File: src/rtl/ones_comp_muldiv_seq_pkg.sv
// ---------------------------------------------------------------------------
// ones_comp_pkg
// Shared definitions for the one's-complement multiply/divide unit:
//   DEFAULT_WIDTH : default word width (MSB is the one's-complement sign)
//   MAXW          : working width of the sign/magnitude helper functions
//   op_e          : operation select (OP_MUL / OP_DIV)
//   state_e       : sequencer states (IDLE, CHECK, RUN, FINISH)
//   to_mag()      : magnitude of a w-bit one's-complement word
//   apply_sign()  : w-bit one's-complement word from sign + magnitude,
//                   mapping a zero magnitude to +0 regardless of sign
// The helpers work on a MAXW-bit bus so any width up to MAXW can share them;
// callers zero-extend operands and size-cast results.
// ---------------------------------------------------------------------------
package ones_comp_pkg;

    localparam int DEFAULT_WIDTH = 15;
    localparam int MAXW          = 64;

    typedef enum logic {
        OP_MUL = 1'b0,
        OP_DIV = 1'b1
    } op_e;

    typedef enum logic [1:0] {
        IDLE   = 2'd0,
        CHECK  = 2'd1,
        RUN    = 2'd2,
        FINISH = 2'd3
    } state_e;

    // Mask with the low w bits set (w = MAXW gives all ones).
    function automatic logic [MAXW-1:0] low_mask(input int w);
        logic [MAXW-1:0] one;
        one      = {{(MAXW-1){1'b0}}, 1'b1};
        low_mask = (one << w) - one;
    endfunction

    // Magnitude (bits w-2:0) of a w-bit one's-complement word.
    function automatic logic [MAXW-1:0] to_mag(input logic [MAXW-1:0] value, input int w);
        logic [MAXW-1:0] one;
        logic            sign;
        one  = {{(MAXW-1){1'b0}}, 1'b1};
        sign = |(value & (one << (w - 1)));
        if (sign) begin
            to_mag = ~value & low_mask(w - 1);
        end else begin
            to_mag = value & low_mask(w - 1);
        end
    endfunction

    // w-bit one's-complement word; a zero magnitude always becomes +0.
    function automatic logic [MAXW-1:0] apply_sign(input logic neg, input logic [MAXW-1:0] mag,
                                                   input int w);
        if (mag == {MAXW{1'b0}}) begin
            apply_sign = {MAXW{1'b0}};
        end else if (neg) begin
            apply_sign = ~mag & low_mask(w);
        end else begin
            apply_sign = mag;
        end
    endfunction

endpackage

File: src/rtl/ones_comp_muldiv_seq_if.sv
// ---------------------------------------------------------------------------
// ones_comp_muldiv_seq_if
// Request/response bundle of the multiply/divide unit.
//   start, op, x, y, numer : request (driven by the master)
//   ready, done, prod, quot, remain, err : status/results (driven by the unit)
// modport master : requester side; modport slave : the unit itself.
// ---------------------------------------------------------------------------
interface ones_comp_muldiv_seq_if
    import ones_comp_pkg::*;
#(
    parameter int WIDTH = DEFAULT_WIDTH
);
    logic                 start;
    logic                 op;
    logic [WIDTH-1:0]     x;
    logic [WIDTH-1:0]     y;
    logic [2*WIDTH-1:0]   numer;
    logic                 ready;
    logic                 done;
    logic [2*WIDTH-1:0]   prod;
    logic [WIDTH-1:0]     quot;
    logic [WIDTH-1:0]     remain;
    logic                 err;

    modport master (
        output start, op, x, y, numer,
        input  ready, done, prod, quot, remain, err
    );

    modport slave (
        input  start, op, x, y, numer,
        output ready, done, prod, quot, remain, err
    );
endinterface

File: src/rtl/ones_comp_muldiv_seq_sign_mag.sv
// ---------------------------------------------------------------------------
// ones_comp_sign_mag
// Combinational split of a WIDTH-bit one's-complement word into its sign
// and (WIDTH-1)-bit magnitude. Both +0 and -0 give magnitude 0.
//   value : one's-complement word (in)
//   sign  : value MSB (out)
//   mag   : magnitude, sign ? ~value : value without the sign bit (out)
// WIDTH must not exceed ones_comp_pkg::MAXW.
// ---------------------------------------------------------------------------
module ones_comp_sign_mag
    import ones_comp_pkg::*;
#(
    parameter int WIDTH = DEFAULT_WIDTH
) (
    input  logic [WIDTH-1:0] value,
    output logic             sign,
    output logic [WIDTH-2:0] mag
);
    assign sign = value[WIDTH-1];
    assign mag  = (WIDTH-1)'(to_mag(MAXW'(value), WIDTH));
endmodule

File: src/rtl/ones_comp_muldiv_seq.sv
// ---------------------------------------------------------------------------
// ones_comp_muldiv_seq
// Iterative one's-complement multiply/divide unit (sign-magnitude datapath).
// Multiply: shift-add over WIDTH-1 multiplier bits, MSB first.
// Divide  : restoring divide, one quotient bit per cycle; divide-by-zero and
//           quotient overflow are flagged on err instead of wrapping.
// Ports:
//   clk   : clock
//   rst_n : synchronous active-low reset
//   bus   : ones_comp_muldiv_seq_if.slave (start/op/x/y/numer in,
//           ready/done/prod/quot/remain/err out, all outputs registered)
// Sequence: IDLE -(start)-> CHECK -> RUN (WIDTH-1 cycles) -> FINISH -> IDLE;
// errors skip RUN. done pulses in the cycle after the FINISH edge.
// Build option: define ONES_COMP_MULDIV_DIV_EN to include the divider;
// without it quot/remain are tied to 0 and every divide returns err=1.
// WIDTH must be >= 4 and 2*WIDTH <= ones_comp_pkg::MAXW.
// ---------------------------------------------------------------------------
module ones_comp_muldiv_seq
    import ones_comp_pkg::*;
#(
    parameter int WIDTH = DEFAULT_WIDTH
) (
    input logic                   clk,
    input logic                   rst_n,
    ones_comp_muldiv_seq_if.slave bus
);
    localparam int MW = WIDTH - 1;       // magnitude bits of a word
    localparam int PW = 2 * WIDTH;       // product / numerator word
    localparam int AW = 2 * WIDTH - 1;   // product / numerator magnitude
    localparam int CW = $clog2(WIDTH);   // iteration counter

    // Input sign/magnitude split
    logic          sx_s;
    logic          sy_s;
    logic [MW-1:0] xmag_s;
    logic [MW-1:0] ymag_s;

    ones_comp_sign_mag #(.WIDTH(WIDTH)) u_sm_x (.value(bus.x), .sign(sx_s), .mag(xmag_s));
    ones_comp_sign_mag #(.WIDTH(WIDTH)) u_sm_y (.value(bus.y), .sign(sy_s), .mag(ymag_s));

    // Sequencer, operand and result state
    state_e        state_q,  state_d;
    op_e           op_q,     op_d;
    logic          sx_q,     sx_d;
    logic          sy_q,     sy_d;
    logic [MW-1:0] xmag_q,   xmag_d;
    logic [MW-1:0] ymag_q,   ymag_d;
    logic [AW-1:0] acc_q,    acc_d;
    logic [CW-1:0] cnt_q,    cnt_d;
    logic          ready_q,  ready_d;
    logic          done_q,   done_d;
    logic [PW-1:0] prod_q,   prod_d;
    logic          err_q,    err_d;

`ifdef ONES_COMP_MULDIV_DIV_EN
    logic          sn_s;
    logic [AW-1:0] nmag_s;

    ones_comp_sign_mag #(.WIDTH(PW)) u_sm_n (.value(bus.numer), .sign(sn_s), .mag(nmag_s));

    logic             sn_q,       sn_d;
    logic [AW-1:0]    nmag_q,     nmag_d;
    logic [MW-1:0]    rem_q,      rem_d;      // partial remainder magnitude
    logic [MW-1:0]    nlo_q,      nlo_d;      // numerator bits still to shift in
    logic [MW-1:0]    quo_q,      quo_d;      // quotient magnitude
    logic             err_pend_q, err_pend_d;
    logic [WIDTH-1:0] quot_q,     quot_d;
    logic [WIDTH-1:0] remain_q,   remain_d;

    // One restoring-divide step: shift the next numerator bit into the
    // remainder and subtract the denominator when it fits.
    logic [WIDTH-1:0] trial_s;
    logic [WIDTH-1:0] diff_s;
    logic             ge_s;
    assign trial_s = {rem_q, nlo_q[MW-1]};
    assign diff_s  = trial_s - {1'b0, ymag_q};
    assign ge_s    = (trial_s >= {1'b0, ymag_q});
`endif

    // Next-state and datapath logic for all registers
    always_comb begin
        state_d = state_q;
        op_d    = op_q;
        sx_d    = sx_q;
        sy_d    = sy_q;
        xmag_d  = xmag_q;
        ymag_d  = ymag_q;
        acc_d   = acc_q;
        cnt_d   = cnt_q;
        done_d  = 1'b0;
        prod_d  = prod_q;
        err_d   = err_q;
`ifdef ONES_COMP_MULDIV_DIV_EN
        sn_d       = sn_q;
        nmag_d     = nmag_q;
        rem_d      = rem_q;
        nlo_d      = nlo_q;
        quo_d      = quo_q;
        err_pend_d = err_pend_q;
        quot_d     = quot_q;
        remain_d   = remain_q;
`endif

        case (state_q)
            IDLE: begin
                if (bus.start) begin
                    op_d    = op_e'(bus.op);
                    sx_d    = sx_s;
                    sy_d    = sy_s;
                    xmag_d  = xmag_s;
                    ymag_d  = ymag_s;
`ifdef ONES_COMP_MULDIV_DIV_EN
                    sn_d    = sn_s;
                    nmag_d  = nmag_s;
`endif
                    state_d = CHECK;
                end else begin
                    state_d = IDLE;
                end
            end

            CHECK: begin
                acc_d = {AW{1'b0}};
                cnt_d = CW'(MW);
                if (op_q == OP_DIV) begin
`ifdef ONES_COMP_MULDIV_DIV_EN
                    // Upper numerator bits start as the partial remainder;
                    // they are below the denominator whenever no overflow.
                    rem_d = nmag_q[AW-2:MW];
                    nlo_d = nmag_q[MW-1:0];
                    quo_d = {MW{1'b0}};
                    // Quotient needs more than MW bits when numer >= denom << MW.
                    if ((ymag_q == {MW{1'b0}}) ||
                        (nmag_q >= {1'b0, ymag_q, {MW{1'b0}}})) begin
                        err_pend_d = 1'b1;
                        state_d    = FINISH;
                    end else begin
                        err_pend_d = 1'b0;
                        state_d    = RUN;
                    end
`else
                    state_d = FINISH;
`endif
                end else begin
                    state_d = RUN;
                end
            end

            RUN: begin
                cnt_d = cnt_q - {{(CW-1){1'b0}}, 1'b1};
                if (op_q == OP_MUL) begin
                    // MSB-first shift-add: acc = 2*acc + (ybit ? x : 0).
                    acc_d  = {acc_q[AW-2:0], 1'b0} +
                             (ymag_q[MW-1] ? {{WIDTH{1'b0}}, xmag_q} : {AW{1'b0}});
                    ymag_d = {ymag_q[MW-2:0], 1'b0};
                end else begin
`ifdef ONES_COMP_MULDIV_DIV_EN
                    rem_d = ge_s ? MW'(diff_s) : trial_s[MW-1:0];
                    nlo_d = {nlo_q[MW-2:0], 1'b0};
                    quo_d = {quo_q[MW-2:0], ge_s};
`else
                    acc_d = acc_q;
`endif
                end
                if (cnt_d == {CW{1'b0}}) begin
                    state_d = FINISH;
                end else begin
                    state_d = RUN;
                end
            end

            FINISH: begin
                done_d  = 1'b1;
                state_d = IDLE;
                if (op_q == OP_MUL) begin
                    prod_d = PW'(apply_sign(sx_q ^ sy_q, MAXW'(acc_q), PW));
                    err_d  = 1'b0;
                end else begin
`ifdef ONES_COMP_MULDIV_DIV_EN
                    if (err_pend_q) begin
                        quot_d   = {WIDTH{1'b0}};
                        remain_d = {WIDTH{1'b0}};
                        err_d    = 1'b1;
                    end else begin
                        quot_d   = WIDTH'(apply_sign(sn_q ^ sy_q, MAXW'(quo_q), WIDTH));
                        remain_d = WIDTH'(apply_sign(sn_q, MAXW'(rem_q), WIDTH));
                        err_d    = 1'b0;
                    end
`else
                    err_d = 1'b1;
`endif
                end
            end

            default: begin
                state_d = IDLE;
            end
        endcase

        ready_d = (state_d == IDLE);
    end

    // State and output registers with synchronous reset
    always_ff @(posedge clk) begin
        if (!rst_n) begin
            state_q <= IDLE;
            op_q    <= OP_MUL;
            sx_q    <= 1'b0;
            sy_q    <= 1'b0;
            xmag_q  <= {MW{1'b0}};
            ymag_q  <= {MW{1'b0}};
            acc_q   <= {AW{1'b0}};
            cnt_q   <= {CW{1'b0}};
            ready_q <= 1'b1;
            done_q  <= 1'b0;
            prod_q  <= {PW{1'b0}};
            err_q   <= 1'b0;
`ifdef ONES_COMP_MULDIV_DIV_EN
            sn_q       <= 1'b0;
            nmag_q     <= {AW{1'b0}};
            rem_q      <= {MW{1'b0}};
            nlo_q      <= {MW{1'b0}};
            quo_q      <= {MW{1'b0}};
            err_pend_q <= 1'b0;
            quot_q     <= {WIDTH{1'b0}};
            remain_q   <= {WIDTH{1'b0}};
`endif
        end else begin
            state_q <= state_d;
            op_q    <= op_d;
            sx_q    <= sx_d;
            sy_q    <= sy_d;
            xmag_q  <= xmag_d;
            ymag_q  <= ymag_d;
            acc_q   <= acc_d;
            cnt_q   <= cnt_d;
            ready_q <= ready_d;
            done_q  <= done_d;
            prod_q  <= prod_d;
            err_q   <= err_d;
`ifdef ONES_COMP_MULDIV_DIV_EN
            sn_q       <= sn_d;
            nmag_q     <= nmag_d;
            rem_q      <= rem_d;
            nlo_q      <= nlo_d;
            quo_q      <= quo_d;
            err_pend_q <= err_pend_d;
            quot_q     <= quot_d;
            remain_q   <= remain_d;
`endif
        end
    end

    assign bus.ready  = ready_q;
    assign bus.done   = done_q;
    assign bus.prod   = prod_q;
    assign bus.err    = err_q;
`ifdef ONES_COMP_MULDIV_DIV_EN
    assign bus.quot   = quot_q;
    assign bus.remain = remain_q;
`else
    assign bus.quot   = {WIDTH{1'b0}};
    assign bus.remain = {WIDTH{1'b0}};
`endif

endmodule

File: src/flat_wrapper.sv
// flat-port wrapper written by rule: the top's interface ports become plain ports
module ones_comp_muldiv_seq_flat import ones_comp_pkg::*;
#(
    parameter int WIDTH = DEFAULT_WIDTH
)
  (clk, rst_n, bus_start, bus_op, bus_x, bus_y, bus_numer, bus_ready, bus_done, bus_prod, bus_quot, bus_remain, bus_err);
  ones_comp_muldiv_seq_if #(.WIDTH(WIDTH)) bus_i ();
  input logic clk;
  input logic rst_n;
  input wire logic [$bits(bus_i.start)-1:0] bus_start;
  input wire logic [$bits(bus_i.op)-1:0] bus_op;
  input wire logic [$bits(bus_i.x)-1:0] bus_x;
  input wire logic [$bits(bus_i.y)-1:0] bus_y;
  input wire logic [$bits(bus_i.numer)-1:0] bus_numer;
  output wire logic [$bits(bus_i.ready)-1:0] bus_ready;
  output wire logic [$bits(bus_i.done)-1:0] bus_done;
  output wire logic [$bits(bus_i.prod)-1:0] bus_prod;
  output wire logic [$bits(bus_i.quot)-1:0] bus_quot;
  output wire logic [$bits(bus_i.remain)-1:0] bus_remain;
  output wire logic [$bits(bus_i.err)-1:0] bus_err;
  assign bus_i.start = bus_start;
  assign bus_i.op = bus_op;
  assign bus_i.x = bus_x;
  assign bus_i.y = bus_y;
  assign bus_i.numer = bus_numer;
  assign bus_ready = bus_i.ready;
  assign bus_done = bus_i.done;
  assign bus_prod = bus_i.prod;
  assign bus_quot = bus_i.quot;
  assign bus_remain = bus_i.remain;
  assign bus_err = bus_i.err;
  ones_comp_muldiv_seq #(.WIDTH(WIDTH)) u_core (.clk(clk), .rst_n(rst_n), .bus(bus_i));
endmodule
File: config.mk
export PLATFORM = ihp-sg13g2
export DESIGN_NAME = ones_comp_muldiv_seq_flat
export DESIGN_NICKNAME = d
export VERILOG_FILES = /design/src/rtl/ones_comp_muldiv_seq_pkg.sv /design/src/rtl/ones_comp_muldiv_seq_if.sv /design/src/rtl/ones_comp_muldiv_seq_sign_mag.sv /design/src/rtl/ones_comp_muldiv_seq.sv /design/src/flat_wrapper.sv
export SDC_FILE = /design/constraint.sdc
export NUM_CORES = 1
export LEC_CHECK = 0
export ABC_AREA = 1
export BUFFER_PORTS_ARGS = -buffer_cell sg13g2_buf_4
export CAP_MARGIN = 20
export CORE_ASPECT_RATIO = 0.6
export CORE_MARGIN = 20
export CORE_UTILIZATION = 50
export CTS_CLUSTER_DIAMETER = 60
export CTS_CLUSTER_SIZE = 4
export DETAILED_ROUTE_END_ITERATION = 8
export PLACE_DENSITY = 0.74
export SLEW_MARGIN = 20
export SYNTH_ARGS = -nofsm -noshare
export SYNTH_HDL_FRONTEND = slang
export SYNTH_SLANG_ARGS = --single-unit
File: constraint.sdc
create_clock -name clk -period 3.05 [get_ports clk]
set_input_delay 0.61 -clock clk [delete_from_list [all_inputs] [get_ports clk]]
set_output_delay 0.61 -clock clk [all_outputs]
set_load 0.005 [all_outputs]
==> out/metrics.cfg, run 1 <==
[outcome]
status=finished with violations
violations=fanout limit

[clock_network]
cts.sinks=99
cts_root_buf=buf_8
cts_tree=built
post-cts-setup-buffer-count=0
cts_resized=0
holdBufCountCts=0
clk_latency_ns=0.30
cts_max_level=4
cts_max_path_buffers=2
clk_pin_slew_ns=0.03
cts_buffers=17

[sta]
max_freq_mhz=409
post-route-period-util_pct=80.2
fin_worst_skew_ns=0.00818
final_max_slew_viol_count=0
tightest_slew_ns=0.717
slew_headroom_pct=71.4
finalSetupTns_ns=0
hold_slack_ns=0.298
fin_crit_ns=2.45
final-hold-violation-count=0
setup_violations=0
rsz0062_at_grt=no
drv_fanout=1

[route]
drtIter0Drc=232
drtPass1Iterations=4
routedWlPerCell_um=21.7
antenna_left=0
route.vias.total=4940
viasPerCell=5.24
drt-total-wl_um=20400
drc_errors=0

[die]
initial_core_util_pct=52.9
io_pins=127
die-area_um2=34300
rows=28
die_height_um=152
num_tap_cells=0
fp.dieW_um=226
core_region_area_um2=19700

[worst_setup_path]
end_kind=flop
cpPeakStageDelay_ns=0.29
start_kind=flop
cp_cell_sequence=buf_1 > nand2_2 > nor2_2 > a21oi_2 > nand2_2 > nand3_1 > nand2_2 > nand2_2 > nand2_2 > nand4_1 > nand2_2 > nand3_1 > nand2_2 > nand4_1 > nor3_2 > nand3_1 > nand2b_2 > nand3_1 > a21oi_2
required_ns=3.23
crit_type=reg2reg
crit_top_cell=nand2_2
crit_fanout=7
critPathArrivalTime_ns=2.62
slowest_stage=nand4_1

[global_routing]
grt_start_max_net_pins=17
antenna_found_initial=0
gr-total-overflow=0
grt_pass1_wl_um=32200
grtUsageTotal_pct=7.93
grt_pass1_vias=5130

[job]
maxCapViolCount=0

[cells_and_area]
multiInputGateArea_um2=4400
area_growth_syn_to_layout_pct=23.9
final_cell_mix=inv_1, nand2_1, dfrbpq_1, tiehi, o21ai_1
seq_area_um2=4850
final_common_cell=inv_1
drive_above_1_share_pct=10.3
nets=995
diodes=0
fill_cells=997

[power]
p_comb_share_pct=8.9
vdd_ir_drop_max_mv=4.23
switchingPower_uw=615
seq_power_share_pct=55.3
power_density_nw_per_um2=261
total_power_mw=3.36
netSwitchingFraction_pct=18.3
p_int_mw=2.75
clkPwrFrac_pct=35.8
p_leak_nw=498

[synthesis]
synth.distinct_cells=29
yosys_register_bits=99
syn_area_um2=10400
yosysWarningCount=1
syn_inst=741
avgSynthCellArea_um2=14.0
synth_seq_area_share_pct=46.7

[placed_design]
hpwlAfterDp_um=16500
gp_congestion=0.482
port_buffers=66

[min_path]
holdCritPathClass=reg2reg

registers in the layout (all words and copies together), names as in the netlist, 2 cells and up:
name             cells
u_core.bus.prod     30
u_core.acc_q        29
u_core.xmag_q       14
u_core.ymag_q       14
u_core.cnt_q         4
u_core.state_q       2
critical path, delay by kind of cell, from the launching register on:
family          cells  cell delay, ns
simple gates       16            1.75
flops               1            0.26
buf+inv             1            0.18
compound gates      2            0.17
kinds of logic after synthesis:
logic type | synth area share, %
AO/OA/AOI/OAI | 14.9
AND/OR/NAND/NOR | 19.3
other | 0.140
XOR/XNOR | 8.10
flip-flops | 46.7
buffers and inverters | 10.9
metal layers:
layer,global-route usage (%),routed length (um)
Metal5,0,34
Metal4,0.0635,515
Metal2,19.8,11000
Metal3,12.6,8870
through the flow:
stage / cells / setup WS, ns / cell area, um^2 / utilization (%)
2_1_floorplan: 868 / 1.19 / 11300 / -
3_5_place_dp: 912 / 0.624 / 12100 / 61.3
6_report: 942 / 0.604 / 12900 / 65.5
4_1_cts: 942 / 0.616 / 12900 / 65.5
5_1_grt: 942 / 0.362 / 12900 / 65.5
3_3_place_gp: 912 / 0.745 / 12100 / 61.3
power groups by stage:
stage	clock, mW	combinational, mW	sequential [mW]
global route	1.26	0.337	1.86
detailed placement	0	0.292	1.88
finish	1.20	0.299	1.86
floorplan	0	0.226	1.87
CTS	1.22	0.295	1.86
global placement	0	0.281	1.87
worst paths after layout:
| kind | from | slack [ns] | depth (start not counted) | end |
|---|---|---|---|---|
| setup / recovery | u_core.ymag_q[13] | 0.60 | 19 | u_core.acc_q[28] |
| hold / removal | u_core.bus.err | 0.30 | 2 | u_core.bus.err |
| setup reg to reg | u_core.ymag_q[13] | 0.60 | 19 | u_core.acc_q[28] |
| hold reg to reg | u_core.bus.err | 0.30 | 2 | u_core.bus.err |
cell type report:
type,instances,area share [%]
inverters,101,4.27
clock buffers,17,5.82
multi-input cells,467,34.1
repair buffers,116,10.3
clock inverters,13,0.550
tie cells,129,7.27
flip-flops and latches,99,37.7
Yosys cell counts:
cell type	n	area share, %
buf_1	68	4.7
tiehi	1	0.070
tielo	1	0.070
o21ai_1	88	7.7
or2_1	1	0.087
nand3b_1	4	0.49
nor2_1	28	2.0
nand2_2	8	0.84
xnor2_1	44	6.1
nand3_1	36	3.1
a21o_1	1	0.12
a21oi_2	2	0.28
and2_1	2	0.17
inv_1	101	5.3
dfrbpq_1	99	47
nor3_1	16	1.4
nor3_2	1	0.16
nor2_2	1	0.10
buf_16	1	0.44
nand2_1	107	7.5
buf_8	1	0.23
nand2b_2	1	0.14
nor2b_1	4	0.35
nor4_1	7	0.73
xor2_1	14	2.0
nand4_1	10	1.0
nand2b_1	14	1.2
a21oi_1	78	6.8
buf_2	2	0.17
Note: power is estimated with default switching activity, not from simulation.
==> run 2: changes to the inputs <==
PLACE_DENSITY = 0.77   (was 0.74)
clock period = 2 ns   (was 3.05 ns; I/O delays follow)
==> out/metrics.cfg, run 2 (synthesis results as in run 1) <==
[outcome]
status=finished with violations  ; unchanged
violations=fanout limit, setup timing  ; was fanout limit

[route]
wl_metal2_um=10500  ; was 11000 um
viasPerCell=5.05  ; was 5.24
wl_metal3_um=9190  ; was 8870 um
routed.top_layer=Metal5  ; unchanged
drc_errors=0  ; unchanged
route.vias.total=5071  ; was 4940
routed-wl-metal4_um=379  ; was 515 um
drtPass1Iterations=4  ; unchanged
antenna_left=0  ; unchanged
drtIter0Drc=190  ; was 232
routedWlPerCell_um=20.0  ; was 21.7 um
drt-total-wl_um=20100  ; was 20400 um

[worst_setup_path]
end_kind=flop  ; unchanged
crit_fanout=5  ; was 7
reg2reg_setup_slack_ns=-0.04  ; was 0.60 ns
critPathArrivalTime_ns=2.21  ; was 2.62 ns
required_ns=2.17  ; was 3.23 ns
crit_type=reg2reg  ; unchanged
start_kind=flop  ; unchanged

[sta]
final_max_slew_viol_count=0  ; unchanged
tightest_slew_ns=0.675  ; was 0.717 ns
fin_worst_skew_ns=0.00397  ; was 0.00818 ns
final-hold-violation-count=0  ; unchanged
finalSetupTns_ns=-0.0731  ; was 0 ns
rsz0062_at_grt=yes  ; was no
hold_slack_ns=0.269  ; was 0.298 ns
fin_crit_ns=2.04  ; was 2.45 ns
max_freq_mhz=490  ; was 409 MHz
setup_slack_ns=-0.0414  ; was 0.604 ns
drv_fanout=1  ; unchanged
slew_headroom_pct=73.1  ; was 71.4%
post-route-period-util_pct=102  ; was 80.2%
setup_violations=4  ; was 0

[cells_and_area]
final_cell_mix=inv_1, buf_1, nand2_1, tiehi, dfrbpq_1  ; was inv_1, nand2_1, dfrbpq_1, tiehi, o21ai_1
drive_above_1_share_pct=11.5  ; was 10.3%
nets=1057  ; was 995
final_common_cell=inv_1  ; unchanged
diodes=0  ; unchanged
largest_register_ffs=30  ; unchanged
fill_cells=1012  ; was 997
area_growth_syn_to_layout_pct=29.0  ; was 23.9%

[power]
vdd_ir_drop_max_mv=24.6  ; was 4.23 mV
power_density_nw_per_um2=383  ; was 261 nW/um^2
p_leak_nw=463  ; was 498 nW

[clock_network]
clk_latency_ns=0.30  ; about the same
cts_buffers=17  ; unchanged
cts_max_path_buffers=2  ; unchanged
cts_max_level=4  ; unchanged
cts.sinks=99  ; unchanged
clk_pin_slew_ns=0.03  ; about the same
cts_root_buf=buf_8  ; unchanged
cts_tree=built  ; unchanged

[placed_design]
hpwlAfterDp_um=16100  ; was 16500 um
gp_congestion=0.482  ; about the same
port_buffers=66  ; unchanged

[die]
die-area_um2=34300  ; unchanged
core_region_area_um2=19700  ; unchanged
num_tap_cells=0  ; unchanged
io_pins=127  ; unchanged
initial_core_util_pct=52.9  ; unchanged
die_height_um=152  ; unchanged
fp.dieW_um=226  ; unchanged
rows=28  ; unchanged

[global_routing]
grt_pass1_vias=5280  ; was 5130
gr-total-overflow=0  ; unchanged
grt_start_max_net_pins=17  ; unchanged
grtUsageTotal_pct=7.88  ; was 7.93%
antenna_found_initial=0  ; unchanged
grt_pass1_wl_um=32200  ; about the same

[min_path]
holdCritPathClass=in2reg  ; was reg2reg

[job]
maxCapViolCount=0  ; unchanged

run 2: changes by cell type in the layout (fill, tap and decap cells not counted), sizes merged:
cell | previous run | this run
buf | 133 | 195
run 2: routing by layer:
layer | track usage (%) | vias to the layer above
Metal5 | 0 | -
Metal4 | 0 | 2
Metal2 | 18.6 | 2170
Metal3 | 13.4 | 80
Metal1 | - | 2819
run 2: stage by stage:
step | cell area [um^2] | worst slack (ns) | util (%) | total power, mW | instances
finish | 13400 | -0.0414 | 68.2 | 5.13 | 1004
global route | 13400 | -0.196 | 68.2 | 5.31 | 1004
CTS | 13300 | 0.00183 | 67.7 | 5.16 | 996
detailed placement | 12400 | -0.00719 | 63.0 | 3.33 | 954
global placement | 12400 | 0.0414 | 63.0 | 3.31 | 954
floorplan | 11300 | 0.139 | - | 3.19 | 868
run 2: worst max-delay path, stage by stage, from the launching register on:
cell,delay (ns)
dfrbpq_2,0.20
buf_8,0.08
nand2_2,0.05
nor2_2,0.08
a21oi_2,0.08
nand2_2,0.04
nand3_1,0.09
nand2_2,0.06
nand2_2,0.06
nand2_2,0.04
nand4_1,0.15
buf_1,0.12
buf_1,0.07
buf_1,0.06
buf_1,0.06
buf_1,0.06
buf_1,0.06
buf_1,0.07
buf_1,0.07
buf_1,0.07
buf_1,0.06
nor2b_2,0.08
nand2b_1,0.09
nand3_1,0.05
a21oi_1,0.06
run 2: repair_timing:
action,4_1_cts,5_1_grt
setup buffers,12,9
endpoints found under the setup margin,4,14
pin swaps,2,7
gates resized for setup,4,12
hold buffers,0,0
cloned,0,0
run 2: final cells by class:
cell class | instances | area, um^2 | area share (%)
tie | 129 | 936 | 6.99
timing repair buffer | 178 | 1800 | 13.4
inverter | 101 | 555 | 4.14
clock buffer | 17 | 749 | 5.59
sequential | 99 | 4850 | 36.2
multi-input combinational | 467 | 4440 | 33.1
clock inverter | 13 | 70.8 | 0.528
run 2: power by group:
group          internal, mW  switching (mW)
combinational         0.191           0.291
sequential             2.80          0.0353
clock                  1.22           0.602
total                  4.21           0.928
run 2: final timing paths:
kind / cells after the start / from / endpoint
setup reg to reg: 24 / u_core.ymag_q[13] / u_core.acc_q[9]
setup / recovery: 24 / u_core.ymag_q[13] / u_core.acc_q[9]
hold reg to reg: 2 / u_core.sy_q / u_core.sy_q
hold / removal: 2 / rst_n / u_core.bus.ready
==> run 3: changes to the inputs <==
SETUP_SLACK_MARGIN = 0.05   (was default)
==> out/metrics.cfg, run 3 (synthesis results as in run 1) <==
[sta]
hold_slack_ns=0.265  ; was 0.269 ns
post-route-period-util_pct=108  ; was 102%
drv_fanout=1  ; unchanged
setup_slack_ns=-0.152  ; was -0.0414 ns
fin_crit_ns=2.15  ; was 2.04 ns
slew_headroom_pct=73.2  ; was 73.1%
final_max_slew_viol_count=0  ; unchanged
rsz0062_at_grt=yes  ; unchanged
setup_violations=12  ; was 4
finalSetupTns_ns=-1.26  ; was -0.0731 ns
tightest_slew_ns=0.671  ; was 0.675 ns
max_freq_mhz=465  ; was 490 MHz
fin_worst_skew_ns=0.00693  ; was 0.00397 ns
final-hold-violation-count=0  ; unchanged

[die]
io_pins=127  ; unchanged
initial_core_util_pct=52.9  ; unchanged
core_region_area_um2=19700  ; unchanged
die-area_um2=34300  ; unchanged
die_height_um=152  ; unchanged
num_tap_cells=0  ; unchanged
rows=28  ; unchanged
fp.dieW_um=226  ; unchanged

[placed_design]
place_area_um2=12400  ; unchanged
port_buffers=66  ; unchanged
hpwlAfterDp_um=16100  ; unchanged
gp_congestion=0.482  ; unchanged
place_inst=954  ; unchanged

[route]
drtIter0Drc=267  ; was 190
routedWlPerCell_um=21.0  ; was 20.0 um
antenna_left=0  ; unchanged
drt-total-wl_um=22000  ; was 20100 um
drtPass1Iterations=5  ; was 4
drc_errors=0  ; unchanged
viasPerCell=5.13  ; was 5.05
route.vias.total=5379  ; was 5071

[cells_and_area]
final_common_cell=buf_1  ; was inv_1
final_cell_mix=buf_1, inv_1, tiehi, dfrbpq_1, nand2_1  ; was inv_1, buf_1, nand2_1, tiehi, dfrbpq_1
layout.cells.non_filler=1048  ; was 1004
nets=1101  ; was 1057
largest_register_ffs=30  ; unchanged
area_growth_syn_to_layout_pct=32.8  ; was 29.0%
postLayoutCellArea_um2=13800  ; was 13400 um^2
diodes=0  ; unchanged
drive_above_1_share_pct=12.8  ; was 11.5%

[power]
vdd_ir_drop_max_mv=38.6  ; was 24.6 mV
power_density_nw_per_um2=373  ; was 383 nW/um^2
seq_power_share_pct=55.0  ; was 55.2%
clkPwrFrac_pct=35.4  ; about the same
p_int_mw=4.21  ; about the same
netSwitchingFraction_pct=18.3  ; was 18.1%
switchingPower_uw=943  ; was 928 uW
p_comb_share_pct=9.7  ; was 9.4%
p_leak_nw=452  ; was 463 nW

[global_routing]
grt_pass1_wl_um=35500  ; was 32200 um
grtUsageTotal_pct=8.73  ; was 7.88%
gr-total-overflow=0  ; unchanged
grt_pass1_vias=5647  ; was 5280
grt_start_max_net_pins=17  ; unchanged
antenna_found_initial=0  ; unchanged

[clock_network]
clk_pin_slew_ns=0.03  ; about the same
clk_latency_ns=0.30  ; about the same
cts_buffers=17  ; unchanged
cts_max_level=4  ; unchanged
cts_max_path_buffers=2  ; unchanged
cts_tree=built  ; unchanged
holdBufCountCts=0  ; unchanged
cts.sinks=99  ; unchanged
cts_root_buf=buf_8  ; unchanged

[min_path]
hold-path-endpoint=u_core.bus.ready  ; unchanged
whs_path_depth=2  ; unchanged
holdCritStartpoint=rst_n  ; unchanged
holdCritPathClass=in2reg  ; unchanged

[worst_setup_path]
crit_type=reg2reg  ; unchanged
crit_family=simple AND/OR/NAND/NOR gates  ; unchanged
cp_cell_sequence=buf_8 > nand2_2 > nor2_2 > a21oi_2 > buf_2 > nand2_2 > nand3_1 > nand2_2 > nand2_2 > nand2_2 > nand4_1 > nand2_2 > nand3_1 > nand2_2 > nand4_1 > buf_2 > nor3_2 > nand3_1 > nand2b_2 > nand3_1 > a21oi_2  ; was buf_8 > nand2_2 > nor2_2 > a21oi_2 > nand2_2 > nand3_1 > nand2_2 > nand2_2 > nand2_2 > nand4_1 > buf_1 > buf_1 > buf_1 > buf_1 > buf_1 > buf_1 > buf_1 > buf_1 > buf_1 > buf_1 > nor2b_2 > nand2b_1 > nand3_1 > a21oi_1
slowest_stage=dfrbpq_2  ; unchanged
crit_top_cell=nand2_2  ; was buf_1
worstReg2RegEnd=u_core.acc_q[28]  ; was u_core.acc_q[9]
r2r_cells=21  ; was 24
path_buf_inv=3  ; was 11
reg2reg_setup_slack_ns=-0.15  ; was -0.04 ns
cpPeakStageDelay_ns=0.20  ; about the same
end_kind=flop  ; unchanged
critPathArrivalTime_ns=2.32  ; was 2.21 ns
required_ns=2.17  ; about the same
start_kind=flop  ; unchanged
crit_fanout=5  ; unchanged
rr_startpoint=u_core.ymag_q[13]  ; unchanged

[outcome]
status=finished with violations  ; unchanged
violations=fanout limit, setup timing  ; unchanged

[job]
maxCapViolCount=0  ; unchanged

run 3: changes by cell type in the layout (fill, tap and decap cells not counted), sizes merged:
cell and change:
buf +44
run 3: routing by layer:
layer   wire length (um)  track usage (%)
Metal2             11500             21.3
Metal3              9500             14.0
Metal4               955            0.305
Metal5                73           0.0805
run 3: worst register-to-register path: cells and delay by family, from the launching register on:
family | cells | stage delay, ns
AOI/OAI and AO/OA | 2 | 0.15
buffers and inverters | 3 | 0.30
DFF | 1 | 0.20
and+or+nand+nor | 16 | 1.37
run 3: cell type report:
cell class	count	area (um^2)
sequential	99	4850
timing repair buffer	222	2160
clock inverter	13	70.8
multi-input combinational	467	4470
inverter	101	559
clock buffer	17	749
fill	952	5860
tie	129	936
run 3: worst max-delay path by stage:
stage                                  from               end  slack, ns  cells past startpoint
after floorplan           u_core.ymag_q[13]  u_core.acc_q[28]       0.14                     19
after global placement    u_core.ymag_q[13]  u_core.acc_q[20]       0.04                     20
after detailed placement  u_core.ymag_q[13]  u_core.acc_q[20]     -0.007                     20
after CTS                 u_core.ymag_q[13]  u_core.acc_q[28]       0.01                     19
after global routing      u_core.ymag_q[13]   u_core.acc_q[3]      -0.31                     24
final                     u_core.ymag_q[13]  u_core.acc_q[28]      -0.15                     21
run 3: power by group through the flow:
stage | sequential (mW) | clock (mW) | combinational, mW
floorplan | 2.85 | 0 | 0.345
detailed placement | 2.86 | 0 | 0.468
global placement | 2.86 | 0 | 0.457
finish | 2.83 | 1.82 | 0.498
global route | 2.84 | 1.93 | 0.561
CTS | 2.83 | 1.85 | 0.482
run 3: what timing repair did:
action	in CTS	in global routing
pin swaps	4	20
setup endpoints to repair	7	20
setup buffers	74	13
resized for setup	4	33
run 3: per-stage QoR:
stage	utilization, %	power (mW)	worst slack (ns)
final	70.2	5.16	-0.152
after global routing	70.2	5.33	-0.314
after CTS	69.9	5.17	0.0112
after detailed placement	63.0	3.33	-0.00719
after global placement	63.0	3.31	0.0414
after floorplan	-	3.19	0.139
